## src/rtl/ulpb_layer_ctrl_pkg.sv

```systemverilog
// ---------------------------------------------------------------------------
// ulpb_layer_ctrl_pkg : shared widths, opcodes and header field positions
// Rev 1.0
// ---------------------------------------------------------------------------
`default_nettype none

package ulpb_layer_ctrl_pkg;

  localparam int ADDR_WIDTH = 8;
  localparam int DATA_WIDTH = 32;

  localparam logic [3:0] LC_OP_WRITE = 4'h0;
  localparam logic [3:0] LC_OP_READ  = 4'h1;

  localparam int LC_HDR_OP_LSB    = 28;
  localparam int LC_HDR_IDX_LSB   = 24;
  localparam int LC_HDR_CNT_LSB   = 16;
  localparam int LC_HDR_PRIO_BIT  = 15;
  localparam int LC_HDR_REPLY_LSB = 0;

  // Header fields kept for the lifetime of a message.
  typedef struct packed {
    logic [3:0]            op;
    logic [7:0]            cnt;
    logic                  prio;
    logic [ADDR_WIDTH-1:0] reply;
  } lc_hdr_t;

endpackage

`default_nettype wire

```

## src/rtl/ulpb_layer_ctrl_if.sv

```systemverilog
// ---------------------------------------------------------------------------
// ulpb_layer_ctrl_if : ULPB node TX/RX handshake pins seen by the layer
// Rev 1.0
// ---------------------------------------------------------------------------
`default_nettype none

interface ulpb_layer_ctrl_if;
  import ulpb_layer_ctrl_pkg::*;

  logic [ADDR_WIDTH-1:0] RX_ADDR;
  logic [DATA_WIDTH-1:0] RX_DATA;
  logic                  RX_REQ;
  logic                  RX_PEND;
  logic                  RX_FAIL;
  logic                  RX_ACK;
  logic [ADDR_WIDTH-1:0] TX_ADDR;
  logic [DATA_WIDTH-1:0] TX_DATA;
  logic                  TX_REQ;
  logic                  TX_PEND;
  logic                  PRIORITY;
  logic                  TX_ACK;
  logic                  TX_SUCC;
  logic                  TX_FAIL;
  logic                  TX_RESP_ACK;

  // Node side
  modport master (
    output RX_ADDR, RX_DATA, RX_REQ, RX_PEND, RX_FAIL, TX_ACK, TX_SUCC, TX_FAIL,
    input  RX_ACK, TX_ADDR, TX_DATA, TX_REQ, TX_PEND, PRIORITY, TX_RESP_ACK
  );

  // Layer controller side
  modport slave (
    input  RX_ADDR, RX_DATA, RX_REQ, RX_PEND, RX_FAIL, TX_ACK, TX_SUCC, TX_FAIL,
    output RX_ACK, TX_ADDR, TX_DATA, TX_REQ, TX_PEND, PRIORITY, TX_RESP_ACK
  );

endinterface

`default_nettype wire

```

## src/rtl/ulpb_lc_regfile.sv

```systemverilog
// ---------------------------------------------------------------------------
// ulpb_lc_regfile : 2^IDX_W x 32 register file, one write port, comb read
// Rev 1.0
// ---------------------------------------------------------------------------
`default_nettype none

module ulpb_lc_regfile
  import ulpb_layer_ctrl_pkg::*;
#(
  parameter int IDX_W = 3
) (
  input  wire logic                               clk,
  input  wire logic                               rst_n,
  input  wire logic                               we,
  input  wire logic [IDX_W-1:0]                   wr_idx,
  input  wire logic [DATA_WIDTH-1:0]              wr_data,
  input  wire logic [IDX_W-1:0]                   rd_idx,
  output logic      [DATA_WIDTH-1:0]              rd_data,
  output logic      [DATA_WIDTH*(2**IDX_W)-1:0]   regs_flat
);

  localparam int NREG = 2 ** IDX_W;

  logic [DATA_WIDTH-1:0] r_mem [NREG];

  always_ff @(posedge clk or negedge rst_n) begin
    if (!rst_n) begin
      for (int i = 0; i < NREG; i++) begin
        r_mem[i] <= '0;
      end
    end else if (we) begin
      r_mem[wr_idx] <= wr_data;
    end
  end

  assign rd_data = r_mem[rd_idx];

  generate
    for (genvar g = 0; g < NREG; g++) begin : g_flat
      assign regs_flat[g*DATA_WIDTH +: DATA_WIDTH] = r_mem[g];
    end
  endgenerate

endmodule

`default_nettype wire

```

## src/rtl/ulpb_layer_ctrl.sv

```systemverilog
// ---------------------------------------------------------------------------
// ulpb_layer_ctrl : decodes ULPB messages into register writes, answers reads
// Rev 1.0
// ---------------------------------------------------------------------------
`default_nettype none

module ulpb_layer_ctrl
  import ulpb_layer_ctrl_pkg::*;
#(
  parameter int IDX_W = 3
) (
  input  wire logic                             CLKIN,
  input  wire logic                             RESETn,
  ulpb_layer_ctrl_if.slave                      bus,
  output logic [DATA_WIDTH*(2**IDX_W)-1:0]      REG_OUT,
  output logic                                  REG_WR,
  output logic [IDX_W-1:0]                      REG_WR_IDX
);

  typedef enum logic [2:0] {
    S_IDLE     = 3'd0,
    S_RX_HDR   = 3'd1,
    S_RX_WR    = 3'd2,
    S_RX_DRAIN = 3'd3,
    S_TX_WORD  = 3'd4,
    S_TX_WAIT  = 3'd5,
    S_TX_RESP  = 3'd6
  } state_t;

  state_t                r_state,    w_state;
  lc_hdr_t               r_hdr,      w_hdr;
  logic [IDX_W-1:0]      r_idx,      w_idx;
  logic                  r_last,     w_last;
  logic                  r_rx_ack,   w_rx_ack;
  logic                  r_tx_req,   w_tx_req;
  logic [ADDR_WIDTH-1:0] r_tx_addr,  w_tx_addr;
  logic [DATA_WIDTH-1:0] r_tx_data,  w_tx_data;
  logic                  r_tx_pend,  w_tx_pend;
  logic                  r_tx_prio,  w_tx_prio;
  logic                  r_resp_ack, w_resp_ack;
  logic                  r_reg_wr,   w_reg_wr;
  logic [IDX_W-1:0]      r_wr_idx,   w_wr_idx;
  logic                  w_we;
  logic [DATA_WIDTH-1:0] w_rdata;
  logic                  w_unused;

  assign w_unused = ^bus.RX_ADDR;

  ulpb_lc_regfile #(.IDX_W(IDX_W)) u_regfile (
    .clk       (CLKIN),
    .rst_n     (RESETn),
    .we        (w_we),
    .wr_idx    (r_idx),
    .wr_data   (bus.RX_DATA),
    .rd_idx    (r_idx),
    .rd_data   (w_rdata),
    .regs_flat (REG_OUT)
  );

  always_comb begin
    w_state    = r_state;
    w_hdr      = r_hdr;
    w_idx      = r_idx;
    w_last     = r_last;
    w_rx_ack   = r_rx_ack;
    w_tx_req   = r_tx_req;
    w_tx_addr  = r_tx_addr;
    w_tx_data  = r_tx_data;
    w_tx_pend  = r_tx_pend;
    w_tx_prio  = r_tx_prio;
    w_resp_ack = r_resp_ack;
    w_reg_wr   = 1'b0;
    w_wr_idx   = r_wr_idx;
    w_we       = 1'b0;

    case (r_state)
      S_IDLE: begin
        if (bus.RX_REQ && !bus.RX_FAIL) begin
          w_rx_ack    = 1'b1;
          w_hdr.op    = bus.RX_DATA[LC_HDR_OP_LSB +: 4];
          w_hdr.cnt   = bus.RX_DATA[LC_HDR_CNT_LSB +: 8];
          w_hdr.prio  = bus.RX_DATA[LC_HDR_PRIO_BIT];
          w_hdr.reply = bus.RX_DATA[LC_HDR_REPLY_LSB +: ADDR_WIDTH];
          w_idx       = bus.RX_DATA[LC_HDR_IDX_LSB +: IDX_W];
          w_last      = !bus.RX_PEND;
          w_state     = S_RX_HDR;
        end
      end

      S_RX_HDR, S_RX_WR, S_RX_DRAIN: begin
        if (bus.RX_FAIL) begin
          w_rx_ack = 1'b0;
          w_state  = S_IDLE;
        end else if (r_rx_ack && !bus.RX_REQ) begin
          w_rx_ack = 1'b0;
          if (r_last) begin
            w_state = (r_hdr.op == LC_OP_READ) ? S_TX_WORD : S_IDLE;
          end else if (r_state == S_RX_HDR) begin
            w_state = (r_hdr.op == LC_OP_WRITE) ? S_RX_WR : S_RX_DRAIN;
          end
        end else if (!r_rx_ack && bus.RX_REQ && (r_state != S_RX_HDR)) begin
          w_rx_ack = 1'b1;
          w_last   = !bus.RX_PEND;
          if (r_state == S_RX_WR) begin
            w_we     = 1'b1;
            w_reg_wr = 1'b1;
            w_wr_idx = r_idx;
            w_idx    = r_idx + 1'b1;
          end
        end
      end

      S_TX_WORD: begin
        if (bus.TX_FAIL) begin
          w_tx_req   = 1'b0;
          w_resp_ack = 1'b1;
          w_state    = S_TX_RESP;
        end else if (!r_tx_req) begin
          // Data is fetched at load time so late writes are reflected.
          w_tx_req  = 1'b1;
          w_tx_addr = r_hdr.reply;
          w_tx_data = w_rdata;
          w_tx_pend = (r_hdr.cnt != 8'd0);
          w_tx_prio = r_hdr.prio;
          w_idx     = r_idx + 1'b1;
          if (r_hdr.cnt != 8'd0) begin
            w_hdr.cnt = r_hdr.cnt - 8'd1;
          end
        end else if (bus.TX_ACK) begin
          w_tx_req = 1'b0;
          w_state  = S_TX_WAIT;
        end
      end

      S_TX_WAIT: begin
        if (bus.TX_SUCC || bus.TX_FAIL) begin
          w_resp_ack = 1'b1;
          w_state    = S_TX_RESP;
        end else if (!bus.TX_ACK && r_tx_pend) begin
          w_state = S_TX_WORD;
        end
      end

      S_TX_RESP: begin
        if (!bus.TX_SUCC && !bus.TX_FAIL) begin
          w_resp_ack = 1'b0;
          w_tx_prio  = 1'b0;
          w_state    = S_IDLE;
        end
      end

      default: w_state = S_IDLE;
    endcase
  end

  always_ff @(posedge CLKIN or negedge RESETn) begin
    if (!RESETn) begin
      r_state    <= S_IDLE;
      r_hdr      <= '0;
      r_idx      <= '0;
      r_last     <= 1'b0;
      r_rx_ack   <= 1'b0;
      r_tx_req   <= 1'b0;
      r_tx_addr  <= '0;
      r_tx_data  <= '0;
      r_tx_pend  <= 1'b0;
      r_tx_prio  <= 1'b0;
      r_resp_ack <= 1'b0;
      r_reg_wr   <= 1'b0;
      r_wr_idx   <= '0;
    end else begin
      r_state    <= w_state;
      r_hdr      <= w_hdr;
      r_idx      <= w_idx;
      r_last     <= w_last;
      r_rx_ack   <= w_rx_ack;
      r_tx_req   <= w_tx_req;
      r_tx_addr  <= w_tx_addr;
      r_tx_data  <= w_tx_data;
      r_tx_pend  <= w_tx_pend;
      r_tx_prio  <= w_tx_prio;
      r_resp_ack <= w_resp_ack;
      r_reg_wr   <= w_reg_wr;
      r_wr_idx   <= w_wr_idx;
    end
  end

  assign bus.RX_ACK      = r_rx_ack;
  assign bus.TX_REQ      = r_tx_req;
  assign bus.TX_ADDR     = r_tx_addr;
  assign bus.TX_DATA     = r_tx_data;
  assign bus.TX_PEND     = r_tx_pend;
  assign bus.PRIORITY    = r_tx_prio;
  assign bus.TX_RESP_ACK = r_resp_ack;
  assign REG_WR          = r_reg_wr;
  assign REG_WR_IDX      = r_wr_idx;

endmodule

`default_nettype wire

```

## src/flat_wrapper.sv

```systemverilog
// flat-port wrapper written by rule: the top's interface ports become plain ports
module ulpb_layer_ctrl_flat import ulpb_layer_ctrl_pkg::*;
#(
  parameter int IDX_W = 3
)
  (CLKIN, RESETn, REG_OUT, REG_WR, REG_WR_IDX, bus_RX_ADDR, bus_RX_DATA, bus_RX_REQ, bus_RX_PEND, bus_RX_FAIL, bus_TX_ACK, bus_TX_SUCC, bus_TX_FAIL, bus_RX_ACK, bus_TX_ADDR, bus_TX_DATA, bus_TX_REQ, bus_TX_PEND, bus_PRIORITY, bus_TX_RESP_ACK);
  ulpb_layer_ctrl_if bus_i ();
  input  wire logic CLKIN;
  input  wire logic RESETn;
  output logic [DATA_WIDTH*(2**IDX_W)-1:0] REG_OUT;
  output logic REG_WR;
  output logic [IDX_W-1:0] REG_WR_IDX;
  input wire logic [$bits(bus_i.RX_ADDR)-1:0] bus_RX_ADDR;
  input wire logic [$bits(bus_i.RX_DATA)-1:0] bus_RX_DATA;
  input wire logic [$bits(bus_i.RX_REQ)-1:0] bus_RX_REQ;
  input wire logic [$bits(bus_i.RX_PEND)-1:0] bus_RX_PEND;
  input wire logic [$bits(bus_i.RX_FAIL)-1:0] bus_RX_FAIL;
  input wire logic [$bits(bus_i.TX_ACK)-1:0] bus_TX_ACK;
  input wire logic [$bits(bus_i.TX_SUCC)-1:0] bus_TX_SUCC;
  input wire logic [$bits(bus_i.TX_FAIL)-1:0] bus_TX_FAIL;
  output wire logic [$bits(bus_i.RX_ACK)-1:0] bus_RX_ACK;
  output wire logic [$bits(bus_i.TX_ADDR)-1:0] bus_TX_ADDR;
  output wire logic [$bits(bus_i.TX_DATA)-1:0] bus_TX_DATA;
  output wire logic [$bits(bus_i.TX_REQ)-1:0] bus_TX_REQ;
  output wire logic [$bits(bus_i.TX_PEND)-1:0] bus_TX_PEND;
  output wire logic [$bits(bus_i.PRIORITY)-1:0] bus_PRIORITY;
  output wire logic [$bits(bus_i.TX_RESP_ACK)-1:0] bus_TX_RESP_ACK;
  assign bus_i.RX_ADDR = bus_RX_ADDR;
  assign bus_i.RX_DATA = bus_RX_DATA;
  assign bus_i.RX_REQ = bus_RX_REQ;
  assign bus_i.RX_PEND = bus_RX_PEND;
  assign bus_i.RX_FAIL = bus_RX_FAIL;
  assign bus_i.TX_ACK = bus_TX_ACK;
  assign bus_i.TX_SUCC = bus_TX_SUCC;
  assign bus_i.TX_FAIL = bus_TX_FAIL;
  assign bus_RX_ACK = bus_i.RX_ACK;
  assign bus_TX_ADDR = bus_i.TX_ADDR;
  assign bus_TX_DATA = bus_i.TX_DATA;
  assign bus_TX_REQ = bus_i.TX_REQ;
  assign bus_TX_PEND = bus_i.TX_PEND;
  assign bus_PRIORITY = bus_i.PRIORITY;
  assign bus_TX_RESP_ACK = bus_i.TX_RESP_ACK;
  ulpb_layer_ctrl #(.IDX_W(IDX_W)) u_core (.CLKIN(CLKIN), .RESETn(RESETn), .bus(bus_i), .REG_OUT(REG_OUT), .REG_WR(REG_WR), .REG_WR_IDX(REG_WR_IDX));
endmodule
```

## config.mk

```make
export PLATFORM = asap7
export DESIGN_NAME = ulpb_layer_ctrl_flat
export DESIGN_NICKNAME = d
export VERILOG_FILES = /design/src/rtl/ulpb_layer_ctrl_pkg.sv /design/src/rtl/ulpb_layer_ctrl_if.sv /design/src/rtl/ulpb_lc_regfile.sv /design/src/rtl/ulpb_layer_ctrl.sv /design/src/flat_wrapper.sv
export SDC_FILE = /design/constraint.sdc
export NUM_CORES = 1
export LEC_CHECK = 0
export BUFFER_PORTS_ARGS = -buffer_cell BUFx2_ASAP7_75t_R
export CORE_ASPECT_RATIO = 0.5
export CORE_MARGIN = 0.75
export CORE_UTILIZATION = 55
export CORNER = TC
export CTS_BUF_LIST = BUFx8_ASAP7_75t_R
export DETAILED_ROUTE_END_ITERATION = 12
export PLACE_DENSITY_LB_ADDON = 0.2
export SLEW_MARGIN = 0
export SYNTH_ARGS = -nofsm -noshare
export SYNTH_HDL_FRONTEND = slang
export SYNTH_SLANG_ARGS = --single-unit
```

## constraint.sdc

```tcl
# times in ps, capacitances in fF
create_clock -name CLKIN -period 660 [get_ports CLKIN]
set_clock_uncertainty 5 [all_clocks]
set_input_delay 66 -clock CLKIN [delete_from_list [all_inputs] [get_ports CLKIN]]
set_output_delay 66 -clock CLKIN [all_outputs]
set_load 10 [all_outputs]
```

==> flow_summary.yaml, run 1 <==
timing:
  report.final.setup_viol: 0
  timing.final.ws_setup_ps: 191.6
  worstMarginPinSlew_ps: 279.2
  post-route-period-util_pct: 70.98
  totalNegativeSetupSlack_ps: 0
  finalHoldViolations: 0
  relSlewSlack_pct: 12.75
  grt_setup_unrepaired: "false"
  timing.final.crit_period_ps: 468.4
  fmax_mhz: 2135
  final_max_tran_viols: 0
placement:
  worst_slack_after_detailed_placement_ps: 201.5
  port_buffers: 344
  gpl_wtd_cong: 0.5724
  place_hpwl_mm: 4.177
critical_path:
  critPathCaptureType: "register"
  timing.setup.critical_path_class: "reg2reg"
  timing.critical_path.arrival_ps: 527
  timing.critical_path.required_ps: 719
  cpPeakStageDelay_ps: 104
  crit_chain: "NAND2x1, OR5x1, OR4x1, BUFx6f, NAND2x1, OA21x2"
  path_common_cell: "NAND2x1_ASAP7_75t_R"
  critPathSlowestCell: "OR4x1_ASAP7_75t_R"
  critical_path_peak_fanout: 49
  setup.worst_path.start_class: "register"
pwr:
  sw_frac_of_total_pct: 47.75
  power_frac_seq_pct: 30.8
  share_comb_of_total_power_pct: 57.7
  post-layout-total-power_mw: 3.952
  clock_power_share_pct: 11.5
  powerDensity_nw_per_um2: 13170
  power.ir.vdd_worst_mv: 5.276
  cell_leakage_power_nw: 235.3
  internal-power_mw: 2.064
  switchingPower_mw: 1.887
clocking:
  clkSlewWorstSetupHoldPaths_ps: 16
  post_cts_resize_count: 0
  cts_tree: "done"
  cts_buf_count: 37
  h_tree_depth_reported_by_cts: 2
  clock_sinks: 333
  clock_path_buffers: 3
  root_buffer: "BUFx8_ASAP7_75t_R"
  worstSkewPairLatency_ps: 83
global_route:
  global_route.usage.total_pct: 13.96
  wire_length_of_the_first_global_routing_pass_mm: 9.567
  largest_net_degree_at_the_start_of_global_routing: 147
  via_count_of_the_first_global_routing_pass: 17760
  grt_overflow: 0
run:
  max_cap_viol_count: 0
die:
  initial_core_util_pct: 55.67
  io-pin-count: 353
  num_rows: 56
  design.die.area_sq_um: 538.8
  die_h_microns: 16.79
  core_sq_um: 462.1
  die-width_microns: 32.09
synthesis:
  fraction_of_the_yosys_area_taken_by_sequential_cells_pct: 49.07
  post-synth-top-count-cell: "OA21x2_ASAP7_75t_R"
  synth_area_sq_um: 257.3
  synth_area_leader_cell: "DFFASRHQNx1_ASAP7_75t_R"
  synth_cells: 1876
  synth-main-ff-cell: "DFFASRHQNx1_ASAP7_75t_R"
  synth.top_cells.by_area: "DFFASRHQNx1_ASAP7_75t_R 49%, OA21x2_ASAP7_75t_R 13%, NAND2x1_ASAP7_75t_R 9.1%"
  portion_of_synthesized_cell_area_occupied_by_the_leading_cell_type_pct: 49.07
  ys_warn_count: 1
  synthArstFlopShare_pct: 100.0
  post_synth.cell_area_avg_sq_um: 0.1371
  yosys_register_bits: 333
  netlist_top_cells_count: "336 x OA21x2_ASAP7_75t_R, 333 x DFFASRHQNx1_ASAP7_75t_R, 325 x INVx1_ASAP7_75t_R"
  yosys.cell_types.count: 30
routing:
  finalWirelength_mm: 6.347
  route.detailed.vias_per_inst: 7.396
  avgRoutedWirePerCell_microns: 2.404
  antenna_left: 0
  drtPass1Iterations: 4
  drc_errors: 0
  dr.first_iter.drc_count: 390
  vias: 19530
finish:
  proportion_of_layout_cells_with_a_drive_suffix_above_1_pct: 38.02
  num-nets-final: 2524
  layout-area-overhead-vs-synth_pct: 16.65
  count_of_fill_cells_added_during_filler_insertion: 2579
  antenna_cells_inserted: 0
status:
  run_status: "complete, no violations"
worst_hold_path:
  hold_path_class: "in2async"
==> path summary, 6_finish.rpt <==
kind | startpoint | endpoint | slack [ps] | cells after the start
max | u_core.r_state[2]$_DFFE_PN0P_ | u_core.u_regfile.regs_flat[104]$_DFFE_PN0P_ | 192 | 6
min | RESETn | u_core.u_regfile.regs_flat[61]$_DFFE_PN0P_ | 3 | 2
max reg2reg | u_core.r_state[2]$_DFFE_PN0P_ | u_core.u_regfile.regs_flat[104]$_DFFE_PN0P_ | 192 | 6
min reg2reg | u_core.r_hdr[12]$_DFFE_PN0P_ | u_core.r_hdr[12]$_DFFE_PN0P_ | 52 | 1
max in group asynchronous | RESETn | u_core.u_regfile.regs_flat[232]$_DFFE_PN0P_ | 429 | 3
min in group CLKIN | bus_RX_DATA[27] | u_core.u_regfile.regs_flat[59]$_DFFE_PN0P_ | 12 | 2
==> state kept, by name, summed over array words and instances, names as in the netlist <==
register and flops:
u_core.bus.RX_ACK 1, u_core.r_last 1, u_core.bus.TX_REQ 1, u_core.REG_WR 1, u_core.r_hdr 21, u_core.bus.TX_PEND 1, u_core.u_regfile.regs_flat 256, u_core.REG_WR_IDX 3
u_core.bus.TX_ADDR 8, u_core.bus.PRIORITY 1, u_core.r_state 3, u_core.bus.TX_RESP_ACK 1, u_core.r_idx 3, u_core.bus.TX_DATA 32
==> critical path, delay by kind of cell, from the launching register on <==
kind	cells	cell delay (ps)
and+or+nand+nor	4	232
AOI/OAI and AO/OA	1	25
DFF	1	95
buffers and inverters	1	61
==> cell families after synthesis <==
group	synth area share, %
AND/OR/NAND/NOR	17.39
AO/OA/AOI/OAI	22.82
XOR/XNOR	0.1247
buffers and inverters	10.59
other	0.01700
flip-flops	49.07
==> power groups by stage <==
stage	clock network (mW)	logic, mW	registers (mW)
after detailed placement	0	2.28	1.23
after CTS	0.454	2.28	1.21
after floorplan	0	1.92	1.18
final	0.453	2.28	1.22
after global placement	0	2.26	1.23
after global routing	0.474	2.35	1.23
==> layout make-up <==
class	instances	area, sq um	share of cell area (%)
Clock buffer	46	8.048	2.682
Clock inverter	16	0.8019	0.2672
Inverter	326	14.32	4.771
Multi-Input combinational cell	1070	103.8	34.57
Sequential cell	333	126.2	42.07
Tap cell	141	4.112	1.370
Tie cell	333	14.57	4.854
Timing Repair Buffer	375	28.26	9.416
==> metrics by stage <==
stage          cells  cell area (sq um)  hold slack [ps]  utilization [%]
3_5_place_dp    2575              291.0            51.68            62.97
6_report        2640              300.1            2.908            64.94
5_1_grt         2640              300.1            7.719            64.94
4_1_cts         2639              300.0            3.128            64.92
2_1_floorplan   2208              271.8            39.84                -
3_3_place_gp    2575              291.0            51.79            62.97
==> cell usage in the layout, fill, tap and decap left out, types with 33 or more instances in the layout <==
cell type                  n
OA22x2_ASAP7_75t_R        33
NAND2x1_ASAP7_75t_R      267
AOI21x1_ASAP7_75t_R       40
TIEHIx1_ASAP7_75t_R      333
AND2x2_ASAP7_75t_R       108
OA21x2_ASAP7_75t_R       336
INVx1_ASAP7_75t_R        335
AO32x1_ASAP7_75t_R        38
BUFx2_ASAP7_75t_R        346
AO21x1_ASAP7_75t_R       102
BUFx8_ASAP7_75t_R         47
DFFASRHQNx1_ASAP7_75t_R  333
OR3x1_ASAP7_75t_R         43
OR2x2_ASAP7_75t_R         40
==> metal layers <==
layer	track usage, %	routed length [microns]	vias to the layer above
M1	-	-	6817
M2	33.00	2124	10740
M3	29.19	3173	1605
M4	2.790	778	362
M5	3.473	270	0
M6	0	0	0
M7	0	0	-
==> timing repair <==
| action | in CTS | in global routing |
|---|---|---|
| hold buffers | 2 | 1 |
| setup buffers | 0 | 0 |
| hold endpoints to repair | 2 | 2 |
Power figures use the tool's default switching activity.
==> run 2, diff against run 1 <==
Clock period 660 ps to 445 ps, I/O delays scaled along.
==> flow_summary.yaml, run 2 (synthesis results as in run 1) <==
timing:
  report.final.setup_viol: 0
  finalHoldViolations: 0
  grt_setup_unrepaired: "false"
  post-route-period-util_pct: 87.57
  final_max_tran_viols: 0
  worst_hold_slack_after_final_layout_ps: 7.110
  totalNegativeSetupSlack_ps: 0
  worstMarginPinSlew_ps: 275.2
  timing.final.crit_period_ps: 389.7
  relSlewSlack_pct: 14.01
  fmax_mhz: 2566
routing:
  m4_wirelength_microns: 812
  m3WireLength_mm: 3.245
  antenna_left: 0
  drtPass1Iterations: 4
  finalWirelength_mm: 6.417
  route.detailed.vias_per_inst: 7.332
  avgRoutedWirePerCell_microns: 2.384
  drc_errors: 0
  vias: 19740
  detail_route.wirelength.m2_mm: 2.107
  dr.first_iter.drc_count: 463
placement:
  place_hpwl_mm: 4.264
  gpl_wtd_cong: 0.5662
  port_buffers: 344
global_route:
  global_route.usage.total_pct: 14.07
  grt_overflow: 0
  wire_length_of_the_first_global_routing_pass_mm: 9.631
  largest_net_degree_at_the_start_of_global_routing: 94
  via_count_of_the_first_global_routing_pass: 17900
die:
  initial_core_util_pct: 55.67
  num_rows: 56
  die_h_microns: 16.79
  io-pin-count: 353
  design.die.area_sq_um: 538.8
  core_sq_um: 462.1
  die-width_microns: 32.09
clocking:
  clock_path_buffers: 3
  h_tree_depth_reported_by_cts: 2
  hold_buffers: 41
  root_buffer: "BUFx8_ASAP7_75t_R"
  cts_tree: "done"
  clkSlewWorstSetupHoldPaths_ps: 18
  cts_buf_count: 37
  setup_buffers_after_cts: 0
  worstSkewPairLatency_ps: 83
  clock_sinks: 333
finish:
  largest_register_ff_count: 256
  final_common_cell: "BUFx2_ASAP7_75t_R"
  count_of_fill_cells_added_during_filler_insertion: 2626
  layout-area-overhead-vs-synth_pct: 18.25
  num-nets-final: 2572
  layout_common_cells: "383 x BUFx2_ASAP7_75t_R, 340 x INVx1_ASAP7_75t_R, 336 x OA21x2_ASAP7_75t_R"
  antenna_cells_inserted: 0
  proportion_of_layout_cells_with_a_drive_suffix_above_1_pct: 39.08
critical_path:
  critPathCaptureType: "register"
  worst_r2r_path_depth: 6
  timing.setup.critical_path_class: "reg2reg"
  timing.critical_path.arrival_ps: 449
  critical_path_peak_fanout: 40
  r2r-end: "u_core.u_regfile.regs_flat[248]$_DFFE_PN0P_"
  slack_of_the_worst_reg_to_reg_path_ps: 55
  timing.critical_path.required_ps: 504
  setup.worst_path.start_class: "register"
  reg2reg_from: "u_core.r_state[0]$_DFFE_PN0P_"
pwr:
  cell_leakage_power_nw: 240.3
  post-layout-total-power_mw: 5.876
  powerDensity_nw_per_um2: 19320
  power.ir.vdd_worst_mv: 8.274
worst_hold_path:
  hold_path_startpoint: "bus_RX_DATA[0]"
  worst_hold_depth: 3
  hold_path_class: "in2reg"
  hold_end: "u_core.r_hdr[0]$_DFFE_PN0P_"
status:
  run_status: "complete, no violations"
run:
  max_cap_viol_count: 0
## run 2: per-layer routing
| metal | global-route usage, % | part of all wire, % | up-vias |
|---|---|---|---|
| M3 | 29.85 | 51 | 1632 |
| M4 | 2.825 | 13 | 347 |
| M1 | - | - | 6917 |
| M5 | 3.238 | 3.9 | 0 |
| M2 | 32.96 | 33 | 10840 |
| M7 | 0 | 0 | - |
| M6 | 0 | 0 | 0 |
## run 2: metrics by stage
stage                     instances  area, sq um  utilization [%]  setup WS, ps
after floorplan                2208        271.8                -         114.9
after global placement         2585        292.2            63.23         71.50
after detailed placement       2585        292.2            63.23         68.67
after CTS                      2692        304.2            65.83         62.96
after global routing           2692        304.2            65.83         45.64
final                          2692        304.2            65.83         55.31
## run 2: critical path, stage by stage (launching register included)
cell,delay [ps]
DFFASRHQNx1_ASAP7_75t_R,78
NAND2x1_ASAP7_75t_R,14
OR5x1_ASAP7_75t_R,83
OR4x1_ASAP7_75t_R,52
BUFx3_ASAP7_75t_R,56
NAND2x1_ASAP7_75t_R,30
OA21x2_ASAP7_75t_R,26
## run 2: worst max path at each step
stage	from	slack, ps	cells after the start	to
after floorplan	u_core.bus.RX_ACK$_DFFE_PN0P_	115	8	u_core.u_regfile.regs_flat[240]$_DFFE_PN0P_
after global placement	u_core.r_state[0]$_DFFE_PN0P_	72	6	u_core.u_regfile.regs_flat[247]$_DFFE_PN0P_
after detailed placement	u_core.r_state[0]$_DFFE_PN0P_	69	6	u_core.u_regfile.regs_flat[249]$_DFFE_PN0P_
after CTS	u_core.r_state[0]$_DFFE_PN0P_	63	6	u_core.u_regfile.regs_flat[249]$_DFFE_PN0P_
after global routing	u_core.r_state[0]$_DFFE_PN0P_	46	6	u_core.u_regfile.regs_flat[248]$_DFFE_PN0P_
final	u_core.r_state[0]$_DFFE_PN0P_	55	6	u_core.u_regfile.regs_flat[248]$_DFFE_PN0P_
## run 2: layout make-up
class                      instances  area, sq um  share of cell area, %
sequential                       333        126.2                  41.50
multi-input combinational       1070        103.8                  34.10
timing repair buffer             423        32.29                  10.62
tie                              333        14.57                  4.788
inverter                         326        14.32                  4.706
clock buffer                      45        7.873                  2.588
tap                              141        4.112                  1.352
clock inverter                    21        1.064                 0.3499
## run 2: where the power goes
group	leakage [nW]	switching, mW	internal [mW]	total (mW)
logic	164	2.13	1.27	3.41
registers	65.0	0.359	1.44	1.80
clock network	11.5	0.318	0.352	0.670
==> run 3, diff against run 2 <==
Settings changed: ABC_AREA set to 1.
==> flow_summary.yaml, run 3 <==
pwr:
  power.ir.vdd_worst_mv: 10.36
  cell_leakage_power_nw: 252.9
  post-layout-total-power_mw: 4.663
  powerDensity_nw_per_um2: 13260
timing:
  final_max_tran_viols: 0
  worst_hold_slack_after_final_layout_ps: 2.666
  timing.final.crit_period_ps: 425.0
  grt_setup_unrepaired: "false"
  totalNegativeSetupSlack_ps: 0
  timing.final.ws_setup_ps: 19.99
  relSlewSlack_pct: 16.65
  post-route-period-util_pct: 95.51
  finalHoldViolations: 0
  worstMarginPinSlew_ps: 266.7
  fmax_mhz: 2353
  report.final.setup_viol: 0
routing:
  drtPass1Iterations: 6
  antenna_left: 0
  detail_route.wirelength.m2_mm: 2.610
  route.detailed.vias_per_inst: 7.730
  finalWirelength_mm: 7.954
  avgRoutedWirePerCell_microns: 2.693
  vias: 22840
  m3WireLength_mm: 3.947
  m4_wirelength_mm: 1.070
  drc_errors: 0
  dr.first_iter.drc_count: 463
synthesis:
  post-synth-top-count-cell: "INVx1_ASAP7_75t_R"
  yosys.cell_types.count: 31
  synth.top_cells.by_area: "DFFASRHQNx1_ASAP7_75t_R 41%, OAI21x1_ASAP7_75t_R 13%, NAND3x1_ASAP7_75t_R 12%"
  synth_area_sq_um: 305.9
  synth_area_leader_cell: "DFFASRHQNx1_ASAP7_75t_R"
  portion_of_synthesized_cell_area_occupied_by_the_leading_cell_type_pct: 41.26
  yosys_register_bits: 333
  ys_warn_count: 1
  fraction_of_the_yosys_area_taken_by_sequential_cells_pct: 41.26
  synth_cells: 2159
  synthArstFlopShare_pct: 100.0
  synth-main-ff-cell: "DFFASRHQNx1_ASAP7_75t_R"
  post_synth.cell_area_avg_sq_um: 0.1417
  netlist_top_cells_count: "361 x INVx1_ASAP7_75t_R, 343 x OAI21x1_ASAP7_75t_R, 333 x DFFASRHQNx1_ASAP7_75t_R"
die:
  core_sq_um: 548.7
  initial_core_util_pct: 55.75
  num_rows: 61
  die_h_microns: 18.18
  die-width_microns: 34.85
  design.die.area_sq_um: 633.5
  io-pin-count: 353
global_route:
  grt_overflow: 0
  via_count_of_the_first_global_routing_pass: 20280
  wire_length_of_the_first_global_routing_pass_mm: 11.81
  largest_net_degree_at_the_start_of_global_routing: 91
  global_route.usage.total_pct: 14.97
run:
  max_cap_viol_count: 0
placement:
  dpl.cell_count: 2860
  gpl_wtd_cong: 0.5703
  port_buffers: 344
  detailed_place.area_sq_um: 340.5
  worst_slack_after_detailed_placement_ps: 55.07
  place_hpwl_mm: 5.343
critical_path:
  reg2reg_from: "u_core.r_state[0]$_DFFE_PN0P_"
  path_delay_family: "simple AND/OR/NAND/NOR gates"
  timing.critical_path.arrival_ps: 498
  worst_path_bufs_invs: 1
  critical_path_peak_fanout: 39
  timing.critical_path.required_ps: 518
  crit_chain: "NAND2x2, NOR2x2, NAND3x2, NOR2x1, BUFx6f, NAND3x1, NAND2x1"
  slack_of_the_worst_reg_to_reg_path_ps: 20
  critPathSlowestCell: "DFFASRHQNx1_ASAP7_75t_R"
  setup.worst_path.start_class: "register"
  r2r-end: "u_core.u_regfile.regs_flat[231]$_DFFE_PN0P_"
  worst_r2r_path_depth: 7
  cpPeakStageDelay_ps: 105
  timing.setup.critical_path_class: "reg2reg"
  critPathCaptureType: "register"
status:
  run_status: "complete, no violations"
finish:
  proportion_of_layout_cells_with_a_drive_suffix_above_1_pct: 19.31
  final_design_area_no_fill_sq_um: 351.7
  layout_common_cells: "374 x INVx1_ASAP7_75t_R, 367 x BUFx2_ASAP7_75t_R, 343 x OAI21x1_ASAP7_75t_R"
  count_of_fill_cells_added_during_filler_insertion: 3068
  finalCoreUtilization_pct: 64.08
  largest_register_ff_count: 256
  antenna_cells_inserted: 0
  final_common_cell: "INVx1_ASAP7_75t_R"
  layout-area-overhead-vs-synth_pct: 14.95
  finalNonFillerCells: 2954
  num-nets-final: 2821
clocking:
  cts_buf_count: 39
  worstSkewPairLatency_ps: 86
  root_buffer: "BUFx8_ASAP7_75t_R"
  clock_sinks: 333
  cts_tree: "done"
  h_tree_depth_reported_by_cts: 2
  clkSlewWorstSetupHoldPaths_ps: 15
  clock_path_buffers: 3
worst_hold_path:
  hold_path_class: "in2async"
## run 3: changes by cell type after synthesis, sizes merged, moves of 47 or more
cell   delta
OA21    -319
BUF      +47
NAND3   +237
AO21     +53
AND2    -101
OAI21   +341
## run 3: cell type report
cell class	count	area, sq um	share of cell area, %
clock buffers	46	8.048	2.289
well taps	153	4.461	1.269
inverters	369	16.42	4.669
repair buffers	434	34.66	9.855
clock inverters	23	1.166	0.3317
tie cells	333	14.57	4.142
flip-flops and latches	333	126.2	35.90
multi-input cells	1263	146.1	41.55
## run 3: worst reg2reg max path, delay by kind of cell, from the launching register on
| kind | cells | stage delay, ps |
|---|---|---|
| simple gates | 6 | 273 |
| flops | 1 | 105 |
| buf+inv | 1 | 36 |
## run 3: worst max-delay path by stage
stage                                  start                                           to  slack, ps  depth (start not counted)
2_1_floorplan  u_core.bus.RX_ACK$_DFFE_PN0P_  u_core.u_regfile.regs_flat[100]$_DFFE_PN0P_        110                          8
3_3_place_gp   u_core.r_state[0]$_DFFE_PN0P_  u_core.u_regfile.regs_flat[234]$_DFFE_PN0P_         57                          7
3_5_place_dp   u_core.r_state[0]$_DFFE_PN0P_  u_core.u_regfile.regs_flat[168]$_DFFE_PN0P_         55                          7
4_1_cts        u_core.r_state[0]$_DFFE_PN0P_                 u_core.r_hdr[14]$_DFFE_PN0P_         51                          6
5_1_grt        u_core.r_state[0]$_DFFE_PN0P_    u_core.u_regfile.regs_flat[8]$_DFFE_PN0P_         17                          7
6_report       u_core.r_state[0]$_DFFE_PN0P_  u_core.u_regfile.regs_flat[231]$_DFFE_PN0P_         20                          7
## run 3: where the power goes
part           leakage, nW  switching [mW]  internal (mW)
sequential            51.9           0.135           1.02
clock                 11.9           0.337          0.361
combinational          189            2.11          0.701
## run 3: timing repair
action,4_1_cts,5_1_grt
hold buffers,25,0
endpoints found under the hold margin,166,0
setup buffers,0,0
## run 3: per-layer routing
layer  global-route usage, %  part of all wire [%]
M4                     3.135                    13
M7                         0                     0
M6                    0.1152                  0.11
M2                     35.73                    33
M5                     3.260                   4.0
M3                     31.14                    50
## run 3: logic make-up (layout without fill, tap and decap cells)
family	after synthesis	count (layout)	synth area share, %
buffers and inverters	562	872	10.96
AOI/OAI and AO/OA	622	622	23.25
other	1	333	0.01430
xor gates and xnor gates	5	5	0.2621
DFF	333	333	41.26
and+or+nand+nor	636	636	24.24
